### src/rtl/fp_pkg.sv
// Shared types and helpers for the sequential FP multiplier.
// Special-value builders return a wide word; callers truncate to W.
package fp_pkg;

    typedef enum logic [2:0] {
        S_IDLE,
        S_UNPACK,
        S_MULT,
        S_NORM,
        S_ROUND
    } state_t;

    localparam int MAX_W = 64;

    function automatic int bias_of(int exp_w);
        return (1 << (exp_w - 1)) - 1;
    endfunction

    function automatic int word_w(int exp_w, int man_w);
        return 1 + exp_w + man_w;
    endfunction

    function automatic logic [MAX_W-1:0] fp_nan(int exp_w, int man_w);
        return (((64'd1 << exp_w) - 64'd1) << man_w)
             | (64'd1 << (man_w - 1));
    endfunction

    function automatic logic [MAX_W-1:0] fp_inf(logic s, int exp_w,
                                                int man_w);
        return (64'(s) << (exp_w + man_w))
             | (((64'd1 << exp_w) - 64'd1) << man_w);
    endfunction

    function automatic logic [MAX_W-1:0] fp_zero(logic s, int exp_w,
                                                 int man_w);
        return 64'(s) << (exp_w + man_w);
    endfunction

endpackage

### src/rtl/fp_mul_seq_mant.sv
// Radix-2 shift-add mantissa multiplier, one multiplier bit per cycle.
// done pulses one cycle after the final partial product is accumulated.
module mant_mult_seq #(
    parameter int N = 24
) (
    input  logic           clk,
    input  logic           rst,
    input  logic           load,
    input  logic [N-1:0]   a,
    input  logic [N-1:0]   b,
    output logic [2*N-1:0] prod,
    output logic           done
);

    localparam int CW = $clog2(N + 1);

    logic [2*N-1:0] mcand;
    logic [N-1:0]   mplier;
    logic [CW-1:0]  cnt;
    logic           run;

    always_ff @(posedge clk or posedge rst) begin
        if (rst) begin
            mcand  <= '0;
            mplier <= '0;
            prod   <= '0;
            cnt    <= '0;
            run    <= 1'b0;
            done   <= 1'b0;
        end else begin
            done <= 1'b0;
            if (load) begin
                mcand  <= {{N{1'b0}}, a};
                mplier <= b;
                prod   <= '0;
                cnt    <= CW'(N);
                run    <= 1'b1;
            end else if (run) begin
                if (mplier[0])
                    prod <= prod + mcand;
                mcand  <= mcand << 1;
                mplier <= mplier >> 1;
                cnt    <= cnt - CW'(1);
                if (cnt == CW'(1)) begin
                    run  <= 1'b0;
                    done <= 1'b1;
                end
            end
        end
    end

endmodule

### src/rtl/fp_mul_seq.sv
// Sequential IEEE-754-style multiplier: unpack, shift-add multiply,
// normalise, round-to-nearest-even, pack, with zero/inf/NaN handling.
module fp_mul_seq
    import fp_pkg::*;
#(
    parameter int EXP_W = 8,
    parameter int MAN_W = 23
) (
    input  logic                         clk,
    input  logic                         rst,
    input  logic                         mul_start,
    input  logic [word_w(EXP_W,MAN_W)-1:0] op1,
    input  logic [word_w(EXP_W,MAN_W)-1:0] op2,
    output logic [word_w(EXP_W,MAN_W)-1:0] mul_result,
    output logic                         mul_done,
    output logic                         mul_busy,
    output logic                         mul_overflow,
    output logic                         mul_underflow,
    output logic                         mul_invalid
);

    localparam int W  = word_w(EXP_W, MAN_W);
    localparam int N  = MAN_W + 1;
    localparam int PW = 2 * N;
    localparam int EW = EXP_W + 2;
    localparam logic signed [EW-1:0] BIAS = EW'(bias_of(EXP_W));
    localparam logic signed [EW-1:0] EMAX = EW'((1 << EXP_W) - 1);

    state_t state, state_nx;

    logic [W-1:0]           a_q, b_q, spec_res_q;
    logic                   sign_q, spec_q, spec_inv_q;
    logic signed [EW-1:0]   exp_q;
    logic [MAN_W-1:0]       frac_q;
    logic                   guard_q, sticky_q;

    logic [EXP_W-1:0]       e1, e2;
    logic [MAN_W-1:0]       f1, f2;
    logic                   nan1, nan2, inf1, inf2, zero1, zero2;
    logic                   sign_c, invalid_c, spec_c;
    logic [W-1:0]           spec_res_c;
    logic signed [EW-1:0]   exp_sum_c;

    logic [PW-1:0]          prod;
    logic                   mult_done, mult_load;
    logic [PW-2:0]          sh_c;

    logic                   inc_c;
    logic [MAN_W:0]         rsum_c;
    logic signed [EW-1:0]   exp_r_c;

    assign e1 = a_q[W-2:MAN_W];
    assign e2 = b_q[W-2:MAN_W];
    assign f1 = a_q[MAN_W-1:0];
    assign f2 = b_q[MAN_W-1:0];

    always_comb begin
        nan1      = (&e1) & (|f1);
        nan2      = (&e2) & (|f2);
        inf1      = (&e1) & ~(|f1);
        inf2      = (&e2) & ~(|f2);
        zero1     = ~(|e1);
        zero2     = ~(|e2);
        sign_c    = a_q[W-1] ^ b_q[W-1];
        invalid_c = nan1 | nan2 | (zero1 & inf2) | (inf1 & zero2);
        spec_c    = invalid_c | inf1 | inf2 | zero1 | zero2;
        exp_sum_c = $signed({2'b00, e1}) + $signed({2'b00, e2}) - BIAS;
        if (invalid_c)
            spec_res_c = W'(fp_nan(EXP_W, MAN_W));
        else if (inf1 | inf2)
            spec_res_c = W'(fp_inf(sign_c, EXP_W, MAN_W));
        else
            spec_res_c = W'(fp_zero(sign_c, EXP_W, MAN_W));
    end

    assign mult_load = (state == S_UNPACK) && !spec_c;

    mant_mult_seq #(.N(N)) u_mant (
        .clk  (clk),
        .rst  (rst),
        .load (mult_load),
        .a    ({1'b1, f1}),
        .b    ({1'b1, f2}),
        .prod (prod),
        .done (mult_done)
    );

    // Align the leading one to bit PW-1 so fraction/guard/sticky taps are fixed.
    assign sh_c = prod[PW-1] ? prod[PW-2:0] : {prod[PW-3:0], 1'b0};

    always_comb begin
        inc_c   = guard_q & (sticky_q | frac_q[0]);
        rsum_c  = {1'b0, frac_q} + {{MAN_W{1'b0}}, inc_c};
        exp_r_c = exp_q + $signed({{(EW-1){1'b0}}, rsum_c[MAN_W]});
    end

    always_ff @(posedge clk or posedge rst) begin
        if (rst)
            state <= S_IDLE;
        else
            state <= state_nx;
    end

    always_comb begin
        state_nx = state;
        unique case (state)
            S_IDLE:   if (mul_start) state_nx = S_UNPACK;
            S_UNPACK: state_nx = spec_c ? S_ROUND : S_MULT;
            S_MULT:   if (mult_done) state_nx = S_NORM;
            S_NORM:   state_nx = S_ROUND;
            S_ROUND:  state_nx = S_IDLE;
            default:  state_nx = S_IDLE;
        endcase
    end

    assign mul_busy = (state != S_IDLE) | mul_done;

    always_ff @(posedge clk or posedge rst) begin
        if (rst) begin
            a_q           <= '0;
            b_q           <= '0;
            spec_res_q    <= '0;
            sign_q        <= 1'b0;
            spec_q        <= 1'b0;
            spec_inv_q    <= 1'b0;
            exp_q         <= '0;
            frac_q        <= '0;
            guard_q       <= 1'b0;
            sticky_q      <= 1'b0;
            mul_result    <= '0;
            mul_done      <= 1'b0;
            mul_overflow  <= 1'b0;
            mul_underflow <= 1'b0;
            mul_invalid   <= 1'b0;
        end else begin
            mul_done <= 1'b0;
            unique case (state)
                S_IDLE: begin
                    if (mul_start) begin
                        a_q <= op1;
                        b_q <= op2;
                    end
                end
                S_UNPACK: begin
                    sign_q     <= sign_c;
                    spec_q     <= spec_c;
                    spec_inv_q <= invalid_c;
                    spec_res_q <= spec_res_c;
                    exp_q      <= exp_sum_c;
                end
                S_NORM: begin
                    frac_q   <= sh_c[PW-2 -: MAN_W];
                    guard_q  <= sh_c[PW-2-MAN_W];
                    sticky_q <= |sh_c[PW-3-MAN_W:0];
                    if (prod[PW-1])
                        exp_q <= exp_q + EW'(1);
                end
                S_ROUND: begin
                    mul_done      <= 1'b1;
                    mul_overflow  <= 1'b0;
                    mul_underflow <= 1'b0;
                    mul_invalid   <= 1'b0;
                    if (spec_q) begin
                        mul_result  <= spec_res_q;
                        mul_invalid <= spec_inv_q;
                    end else if (exp_r_c >= EMAX) begin
                        mul_result   <= W'(fp_inf(sign_q, EXP_W, MAN_W));
                        mul_overflow <= 1'b1;
                    end else if (exp_r_c <= 0) begin
                        mul_result    <= W'(fp_zero(sign_q, EXP_W, MAN_W));
                        mul_underflow <= 1'b1;
                    end else begin
                        mul_result <= {sign_q, exp_r_c[EXP_W-1:0],
                                       rsum_c[MAN_W-1:0]};
                    end
                end
                default: ;
            endcase
        end
    end

endmodule
### config.mk
export PLATFORM = asap7
export DESIGN_NAME = fp_mul_seq
export DESIGN_NICKNAME = d
export VERILOG_FILES = /design/src/rtl/fp_pkg.sv /design/src/rtl/fp_mul_seq_mant.sv /design/src/rtl/fp_mul_seq.sv
export SDC_FILE = /design/constraint.sdc
export NUM_CORES = 1
export LEC_CHECK = 0
export ABC_AREA = 0
export BUFFER_PORTS_ARGS = -buffer_cell BUFx4_ASAP7_75t_R
export CORE_MARGIN = 1
export CORE_UTILIZATION = 57
export CORNER = BC
export CTS_BUF_LIST = BUFx4_ASAP7_75t_R BUFx8_ASAP7_75t_R
export DETAILED_ROUTE_END_ITERATION = 10
export GPL_ROUTABILITY_DRIVEN = 0
export GPL_TIMING_DRIVEN = 1
export PLACE_DENSITY = 0.84
export SKIP_CTS_REPAIR_TIMING = 1
export SYNTH_ARGS = -nofsm -noshare
export SYNTH_HDL_FRONTEND = slang
export SYNTH_SLANG_ARGS = --single-unit
export TNS_END_PERCENT = 30
### constraint.sdc
# times in ps, capacitances in fF
create_clock -name clk -period 510 [get_ports clk]
set_clock_uncertainty 5 [all_clocks]
set_input_delay 51 -clock clk [delete_from_list [all_inputs] [get_ports clk]]
set_output_delay 51 -clock clk [all_outputs]
set_load 2 [all_outputs]
# Yosys cells after proc, flatten, opt, wreduce, memory -nomap -nowiden
# Index checks and enable logic that the tools add are counted.
# word_totals
regBits,300
latch_bits,0
ramBits,0
mem_bits_ro,0
inputBits,67
output_inout_bits,37
wordCells,113
memories,0
# classes
add_sub_neg,7
mul,0
n_div,0
n_lt_le_gt_ge,2
n_eq_ne,8
shift,0
mux,34
bitwise,22
n_reduce_logical,18
# op_table
operator,count
$mux 48,5
$mux 31,3
$reduce_or 23->1,3
$mux 32,2
$add 48x48->48,1
$mux 24,2
$mux 47,1
$add 23x1->24,1
$pmux 10 s2,1
$reduce_and 8->1,2
$reduce_or 8->1,2
$mux 1,13
$pmux 3 s4,1
$add 10x2->10,1
$add 10x2->10 const B,1
$ge 10x9->1 const B,1
$le 10x1->1 const B,1
$mux 10,1
$mux 5,2
$or 1x1->1,10
$sub 9x7->10 const B,1
$add 8x8->9,1
$mux 3,3
$reduce_and 2->1,4
other kinds (15),28

# Logic depth before layout (Yosys ltp)
# Gate-level depths: netlist of the first run.
# depth
depth_word,14
ltp_mapped,14
mapped_depth_nobuf,14

# Hierarchy
# A second synthesis of the first run with hierarchy kept.
# hier_totals
cells_unflattened,2059
area_unflattened_um2,275.460
# modules_own_cells
module,n_inst,cells_each,area_each_um2,seq_area_each_um2
mant_mult_seq,1,1230,157.741,48.143
fp_mul_seq,1,829,117.719,54.208

# Worst setup path after synthesis of the first run
# No wires, ideal clock.
# synth_path
path_kind,reg-to-reg
startpoint,reg u_mant.mcand[0]
endpoint,reg u_mant.prod[46]
setup_time_ps,14.9
t_arrival_ps,301.6
slack_ps,188.6
stages_incl_launch_ff,13
period_less_slack_ps,321.4
cell_sequence,DFFASRHQNx1 -> BUFx2 -> NOR2x1 -> FAx1 -> MAJx2 -> AO221x1 -> OA211x2 -> OR4x1 -> AO211x2 -> AND5x1 -> OR4x1 -> NAND3x1 -> AND3x1
# synth_via
elab_chain_cells,4
# synth_lines
item,line_no,source
from (decl),fp_mul_seq_mant.sv:17,logic [2*N-1:0] mcand;
from (signal assigned),fp_mul_seq_mant.sv:33,"mcand <= {{N{1'b0}}, a};"
from (signal assigned),fp_mul_seq_mant.sv:41,mcand <= mcand << 1;
$add 48x48->48,fp_mul_seq_mant.sv:40,prod <= prod + mcand;
$mux 48,fp_mul_seq_mant.sv:39,if (mplier[0])
$mux 48,fp_mul_seq_mant.sv:38,end else if (run) begin
$mux 48,fp_mul_seq_mant.sv:32,if (load) begin
to (signal assigned),fp_mul_seq_mant.sv:40,
to (decl),fp_mul_seq_mant.sv:11,"output logic [2*N-1:0] prod,"
# Every way passes these cells. The select of a mux whose other input is x is not followed.
# A chain may end at the register's enable or synchronous reset.

# Final worst setup path of the first run
# layout_path
startpoint,reg state[0]
endpoint,reg u_mant.mcand[18]
# layout_via
elab_chain_cells,3
# layout_lines
item,line_no,source
from (decl),fp_mul_seq.sv:29,"state_t state, state_nx;"
from (signal assigned),fp_mul_seq.sv:101,state <= state_nx;
$eq 3x1->1 (*),fp_mul_seq.sv:76,assign mult_load = (state == S_UNPACK) && !spec_c;
$logic_and 1x1->1 (*),fp_mul_seq.sv:76,
$mux 48 or $reduce_bool 2->1 (tied branches),--,
# Mark *: on every way between the ends. The rest lies on a longest branch, timed or not.

==> results_dict.tcl, run 1 <==
set metrics [dict create \
    first_iter_violations 575 \
    syn_avg_cell_area_sq_um 0.1361 \
    postPlaceCellArea_sq_um 285.4 \
    drc 0 \
    grt_pass1_wl_microns 8775 \
    drive_gt1_share_pct 33.69 \
    status "completed" \
    rows 79 \
    clk_latency_ps 63 \
    netlist_top_cells_area "DFFASRHQNx1 38%, NAND2x1 7.7%, OA21x2 4.8%, OA211x2 4.7%, AO21x1 4.4%" \
    wirelength_microns 5623 \
    preCtsSetupSlack_ps 172.4 \
    async_reset_ff_share_pct 100.0 \
    critPathCaptureType "register" \
    switchingPower_mw 2.751 \
    grt.overflow.total 0 \
    hpwl_microns 4087 \
    core_sq_um 460.7 \
    netlist_instances 1961 \
    synth_cell_types 50 \
    start_util_pct 57.92 \
    fin_crit_sh_pct 69.26 \
    synth_area_sq_um 266.8 \
    synth_seq_area_share_pct 38.36 \
    area_growth_pct 11.89 \
    combPwrFrac_pct 60.1 \
    hold_class "input port to register" \
    ctsRootBufferMaster "BUFx8" \
    setup_violations 0 \
    swShare_pct 41.75 \
    avgRoutedWirePerCell_microns 2.257 \
    post-route-min-period_ps 353.2 \
    leakage_nw 160.4 \
    die_y_microns 23.64 \
    pin_count 104 \
    cp.arrival_ps 405 \
    cts_tree "built" \
    cts-buffers-inserted 34 \
    holdWs_ps 4.077 \
    worst-path-max-fanout 77 \
    fp.dieW_microns 23.64 \
    p_clk_share_pct 10.8 \
    yosysWarningCount 1 \
    maxCapViolCount 0 \
    grt_pass1_vias 17123 \
    setup_ws_ps 156.8 \
    setup_tns_ps 0 \
    hold_violations 0 \
    antenna_cells 0 \
    crit_type "register to register" \
    max_slew.worst_pin.slew_ps 224.1 \
    drt_first_pass_iters 4 \
    yosysTopAreaCell "DFFASRHQNx1" \
    grt_use_total_pct 11.82 \
    power.internal_mw 3.838 \
    max_slew_margin_pct 29.96 \
    synth-main-ff-cell "DFFASRHQNx1" \
    finish.instance_area_sq_um 298.6 \
    slew_violations 0 \
    cp-startpoint "state[0]" \
    netlist_top_cells_count "270 x DFFASRHQNx1, 236 x NAND2x1, 203 x INVx1, 133 x AO21x1, 131 x BUFx2" \
    placedCellCount 2373 \
    vias 19534 \
    cts_sinks 270 \
    hp-start "op1[24]" \
    power_density_nw_per_um2 22070 \
    grt_max_degree 78 \
    p_total_mw 6.589 \
    synth.most_common_cell "DFFASRHQNx1" \
    nNetsFinal 2386 \
    clkTransAtPathRegs_ps 12 \
    crit_path_start_kind "register" \
    required_ps 562 \
    yosysTopAreaCellShare_pct 38.36 \
    htree_levels 2 \
    fill_cells 2238 \
    ff_latch_area_sq_um 102.4 \
    post-route-util_pct 64.80 \
    multiInputGateArea_sq_um 145.4 \
    port_buffers 103 \
    synth-seq-cells 270 \
    grt_setup_unrepaired "no" \
    clock.fmax_mhz 2831 \
    stdcell_count 2491 \
    ant_nets 0 \
    ir_worst_vdd_mv 8.759 \
    power.share.sequential_pct 29.1 \
    dieArea_sq_um 558.7 \
    r2r_start "state[0]" \
    vias_per_cell 7.842 \
    max-clock-path-buffers 3 \
]
==> cell type report <==
class | instances | area share (%)
tap | 158 | 1.543
sequential | 270 | 34.28
tie | 270 | 3.955
clock inverter | 7 | 0.1514
clock buffer | 49 | 2.749
multi-input combinational | 1350 | 48.70
inverter | 204 | 3.018
timing repair buffer | 183 | 5.601
==> critical path, stage by stage, from the launching register on <==
cell	delay (ps)
DFFASRHQNx1	54
INVx1	27
AND3x1	38
NAND3x2	33
BUFx3	51
OA211x2	67
AO21x1	17
==> cell usage in the layout (no fill, tap or decap), drive strengths merged <==
cell	synthesis	final
DFFASRHQN	270	270
TIEHI	1	270
NAND2	237	237
BUF	136	232
INV	204	211
AO21	134	134
OA21	126	126
OA211	107	107
OR3	74	74
AND3	73	73
AND2	72	72
OAI21	61	61
XOR2	54	54
NOR2	53	53
XNOR2	52	52
OR2	46	46
AND4	42	42
MAJ	32	32
AOI21	30	30
OR4	22	22
AO32	19	19
AO22	15	15
AO221	14	14
AND5	13	13
OA22	11	11
OAI22	8	8
NAND3	8	8
AOI211	7	7
AOI22	7	7
AO211	6	6
FA	6	6
NOR3	5	5
AO31	3	3
OA31	3	3
OR5	3	3
AOI221	3	3
OA221	3	3
OA222	1	1
==> power groups by stage <==
stage                     sequential (mW)  clock, mW  combinational, mW
after CTS                            1.91      0.714               3.91
after floorplan                      1.68          0               3.78
after global routing                 1.95      0.740               4.10
after global placement               1.92          0               3.85
final                                1.92      0.711               3.96
after detailed placement             1.93          0               3.90
==> cell families after synthesis <==
logic type      after synthesis  synth area share (%)
fa+ha+maj                    38                 2.033
other cells                   1               0.01639
compound gates              558                 23.78
buf+inv                     340                 7.190
flops                       270                 38.36
xor+xnor                    106                 6.371
simple gates                648                 22.25
==> registers in the layout, summed over array words and instances (netlist names) <==
signal,cells
u_mant.mcand,48
u_mant.prod,48
a_q,32
b_q,32
mul_result,32
u_mant.mplier,24
frac_q,23
exp_q,10
u_mant.cnt,5
spec_res_q,3
state,3
guard_q,1
mul_done,1
mul_invalid,1
mul_overflow,1
mul_underflow,1
sign_q,1
spec_q,1
sticky_q,1
u_mant.done,1
u_mant.run,1
==> per-layer routing <==
metal  vias to the layer above  wire length, microns  track usage (%)
M6                           0                     0                0
M5                           0                   151            2.479
M3                        1383                  2929            24.87
M4                         139                   619            2.627
M7                           -                     0                0
M2                       10856                  1922            27.71
M1                        7156                     -                -
==> final timing paths <==
path	to	slack [ps]	depth (start not counted)
setup / recovery	u_mant.mcand[18]	157	6
min in group asynchronous	u_mant.prod[44]	7	3
hold reg to reg	u_mant.mcand[0]	34	1
setup reg to reg	u_mant.mcand[18]	157	6
max in group asynchronous	b_q[4]	343	4
hold / removal	a_q[24]	4	2
No activity file was read; power rests on OpenSTA's default activity.
==> run 2: changes to the inputs <==
CORE_UTILIZATION = 63   (was 57)
PLACE_DENSITY = 0.88   (was 0.84)
clock period = 330 ps   (was 510 ps; I/O delays follow)
==> results_dict.tcl, run 2 (synthesis gave the netlist of run 1 again) <==
set metrics [dict create \
    cts_tree "built" \
    post-route-min-period_ps 328.1 \
    cp.arrival_ps 387 \
    crit_type "register to register" \
    grt_use_total_pct 13.27 \
    preCtsSetupSlack_ps 7.557 \
    max-clock-path-buffers 3 \
    worst-path-max-fanout 5 \
    wirelength_microns 6793 \
    holdWs_ps 3.900 \
    multiInputGateArea_sq_um 145.4 \
    largest_registers "u_mant.mcand (48), u_mant.prod (48)" \
    max_slew_margin_pct 44.37 \
    grt_max_degree 75 \
    clkTransAtPathRegs_ps 13 \
    power_density_nw_per_um2 33600 \
    fill_cells 1697 \
    nNetsFinal 2641 \
    fp.dieW_microns 22.58 \
    crit_path_start_kind "register" \
    hold_class "input port to register" \
    setup_tns_ps 0 \
    drc 0 \
    pin_count 104 \
    power.internal_mw 6.165 \
    dieArea_sq_um 509.9 \
    path_cells "INVx2, FAx1, MAJx2, AO221x1, OA211x2, OR4x1, AO211x2, AND5x1, OR4x1, NAND3x1, AND3x1" \
    vias 21906 \
    cts_sinks 270 \
    power.share.sequential_pct 26.8 \
    area_growth_pct 19.05 \
    setup_violations 0 \
    mostFrequentLayoutCells "270 x DFFASRHQNx1, 270 x TIEHIx1, 262 x BUFx2" \
    ir_worst_vdd_mv 10.55 \
    grt.overflow.total 0 \
    ant_nets 0 \
    clock.fmax_mhz 3048 \
    drive_gt1_share_pct 40.29 \
    ff_latch_area_sq_um 102.4 \
    cp.buffers_inverters 1 \
    die_y_microns 22.58 \
    fin_crit_sh_pct 99.43 \
    grt_pass1_vias 17742 \
    avgRoutedWirePerCell_microns 2.480 \
    status "completed" \
    rows 75 \
    maxCapViolCount 0 \
    htree_levels 1 \
    swShare_pct 42.25 \
    combPwrFrac_pct 63.2 \
    clk_latency_ps 83 \
    p_clk_share_pct 10.0 \
    critPathMaxStageDelay_ps 47 \
    core_sq_um 415.5 \
    port_buffers 103 \
    first_iter_violations 600 \
    leakage_nw 174.6 \
    crit_top_cell "OR4x1" \
    post-route-util_pct 76.45 \
    slew_violations 0 \
    grt_pass1_wl_microns 8988 \
    critPathTopFamily "simple AND/OR/NAND/NOR gates" \
    cts-buffers-inserted 31 \
    hold_violations 0 \
    setup_ws_ps 1.887 \
    antenna_cells 0 \
    vias_per_cell 7.998 \
    drt_first_pass_iters 6 \
    switchingPower_mw 4.510 \
    hpwl_microns 4214 \
    ctsRootBufferMaster "BUFx4" \
    slowest_stage "DFFASRHQNx1" \
    max_slew.worst_pin.slew_ps 178.0 \
    required_ps 388 \
    start_util_pct 64.22 \
    critPathCaptureType "register" \
]
-- run 2: worst paths after layout --
path	start	endpoint	slack (ps)	cells past startpoint
worst max-delay path	u_mant.mcand[1]	u_mant.prod[46]	2	11
worst min-delay path	op1[23]	a_q[23]	4	5
worst max register to register	u_mant.mcand[1]	u_mant.prod[46]	2	11
worst min register to register	mul_invalid	mul_invalid	34	1
max in group asynchronous	rst	a_q[14]	192	6
min in group asynchronous	rst	u_mant.prod[35]	9	5
-- run 2: final cells by class --
cell class	instances	share of cell area, %
Tie cell	270	3.717
Clock buffer	50	2.432
Sequential cell	270	32.22
Clock inverter	4	0.1010
Inverter	204	2.841
Tap cell	150	1.377
Multi-Input combinational cell	1350	45.77
Timing Repair Buffer	441	11.54
-- run 2: metal layers --
metal,global-route usage (%),up-vias,wire [microns]
M5,2.370,2,229
M1,-,7665,-
M6,0,0,4
M3,28.92,2170,3675
M2,30.58,11849,1972
M7,0,-,0
M4,2.703,220,912
-- run 2: power groups by stage --
stage                     registers, mW  clock network (mW)  logic [mW]
after floorplan                    2.60                   0        5.84
after global placement             2.83                   0        6.21
after detailed placement           2.85                   0        6.31
after CTS                          2.82                1.05        6.33
after global routing               2.89                1.10        6.93
final                              2.86                1.07        6.75
-- run 2: worst reg2reg max path: cells and delay by family (launching register included) --
family	cells	stage delay, ps
AOI/OAI and AO/OA	3	80
adders and majority gates	2	50
buffers and inverters	1	14
DFF	1	47
and+or+nand+nor	5	114
-- run 2: through the flow --
step / area [sq um] / instances / total power, mW
2_1_floorplan: 278.6 / 2230 / 8.441
3_3_place_gp: 290.3 / 2421 / 9.035
3_5_place_dp: 290.3 / 2421 / 9.153
4_1_cts: 298.4 / 2475 / 10.20
5_1_grt: 317.7 / 2739 / 10.92
6_report: 317.7 / 2739 / 10.68
==> run 3: changes to the inputs <==
CTS_CLUSTER_SIZE = 25   (was not set)
HOLD_SLACK_MARGIN = 15.0   (was not set)
PLACE_DENSITY = 0.84   (was 0.88)
==> results_dict.tcl, run 3 (synthesis gave the netlist of run 1 again) <==
set metrics [dict create \
    grt_pass1_wl_microns 8803 \
    avgRoutedWirePerCell_microns 2.465 \
    layout_commonest_cell "BUFx2" \
    crit_type "register to register" \
    max-clock-path-buffers 3 \
    post-route-util_pct 77.76 \
    htree_levels 1 \
    hpwl_microns 4117 \
    setup_violations 0 \
    critPathCaptureType "register" \
    drc 0 \
    largest_registers "u_mant.mcand (48), u_mant.prod (48)" \
    holdWs_ps 17.42 \
    path_cells "NOR2x1, FAx1, MAJx2, AO221x1, OA211x2, OR4x1, AO211x2, AND5x1, OR4x1, NAND3x1, AND3x1" \
    status "completed" \
    p_total_mw 10.69 \
    port_buffers 103 \
    crit_top_cell "OR4x1" \
    grt_use_total_pct 13.01 \
    power.internal_mw 6.181 \
    hold_class "input port to async pin" \
    clock.fmax_mhz 3032 \
    fp.dieW_microns 22.58 \
    ff2ff_setup_slack_ps 0.2 \
    grt.overflow.total 0 \
    power.share.sequential_pct 26.7 \
    switchingPower_mw 4.511 \
    max_slew.worst_pin.slew_ps 194.6 \
    nNetsFinal 2711 \
    m4_length_microns 855 \
    worst-path-max-fanout 5 \
    maxCapViolCount 0 \
    vias 22214 \
    drive_gt1_share_pct 41.96 \
    cp.arrival_ps 387 \
    die_y_microns 22.58 \
    vias_per_cell 7.900 \
    critPathMaxStageDelay_ps 47 \
    ir_worst_vdd_mv 9.886 \
    wl_m3_microns 3730 \
    required_ps 387 \
    drt_first_pass_iters 6 \
    dieArea_sq_um 509.9 \
    combPwrFrac_pct 63.4 \
    ant_nets 0 \
    rows 75 \
    start_util_pct 64.22 \
    cts-buffers-inserted 31 \
    leakage_nw 178.3 \
    grt_setup_unrepaired "yes" \
    max_slew_margin_pct 39.19 \
    core_sq_um 415.5 \
    area_growth_pct 21.09 \
    cts_tree "built" \
    grt_max_degree 79 \
    slew_violations 0 \
    first_iter_violations 694 \
    setup_ws_ps 0.1721 \
    cts_sinks 270 \
    preCtsSetupSlack_ps 5.102 \
    fill_cells 1746 \
    swShare_pct 42.19 \
    p_clk_share_pct 9.9 \
    post-route-min-period_ps 329.8 \
    clk_latency_ps 83 \
    clkTransAtPathRegs_ps 14 \
    antenna_cells 0 \
    power_density_nw_per_um2 33090 \
    slowest_stage "DFFASRHQNx1" \
    hold_violations 0 \
    reg2reg_depth 11 \
    ctsRootBufferMaster "BUFx4" \
    fin_crit_sh_pct 99.95 \
    grt_pass1_vias 17575 \
    wirelength_microns 6932 \
    wl_m2_microns 2076 \
    mostFrequentLayoutCells "328 x BUFx2, 270 x DFFASRHQNx1, 270 x TIEHIx1" \
    crit_path_start_kind "register" \
    pin_count 104 \
]
run 3: changes by cell type in the layout (fill, tap and decap cells not counted), moves of 2 or more:
cell and delta:
BUFx4 +6, INVx2 +2, BUFx6f +5, BUFx2 +66
BUFx8 -4
run 3: critical path, delay by kind of cell (launching register included):
family / cells / cell delay, ps
and+or+nand+nor: 6 / 127
AOI/OAI and AO/OA: 3 / 78
adders and majority gates: 2 / 50
DFF: 1 / 47
run 3: path summary, 6_finish.rpt:
kind	start	to
hold / removal	rst	b_q[24]
max in group asynchronous	rst	u_mant.mcand[44]
min in group clk	op1[31]	a_q[31]
setup reg to reg	u_mant.mcand[0]	u_mant.prod[46]
hold reg to reg	mul_invalid	mul_invalid
setup / recovery	u_mant.mcand[0]	u_mant.prod[46]
run 3: area by class of cell:
type	instances	area, sq um	area share [%]
repair buffers	511	42.12	13.04
multi-input cells	1350	145.4	45.00
tie cells	270	11.81	3.655
well taps	150	4.374	1.354
clock buffers	52	7.640	2.365
inverters	204	9.040	2.798
flip-flops and latches	270	102.4	31.68
clock inverters	5	0.3645	0.1128
run 3: power groups by stage:
stage	clock [mW]	sequential (mW)	combinational, mW
after global placement	0	2.83	6.23
after CTS	1.04	2.82	6.34
final	1.06	2.86	6.78
after detailed placement	0	2.84	6.32
after floorplan	0	2.60	5.84
after global routing	1.09	2.89	6.97
run 3: routing by layer:
layer  up-vias  track usage, %  part of all wire (%)
M2       12080           30.06                    30
M1        7808               -                     -
M3        2093           28.17                    54
M5           0           2.362                   3.9
M4         233           2.757                    12
M7           -               0                     0
M6           0               0                     0
run 3: through the flow:
stage / TNS (ps) / cells / instance area, sq um
3_5_place_dp: 0 / 2424 / 290.9
2_1_floorplan: 0 / 2230 / 278.6
3_3_place_gp: 0 / 2424 / 290.9
4_1_cts: -0.7383 / 2481 / 298.9
6_report: 0 / 2812 / 323.1
5_1_grt: -3.161 / 2812 / 323.1
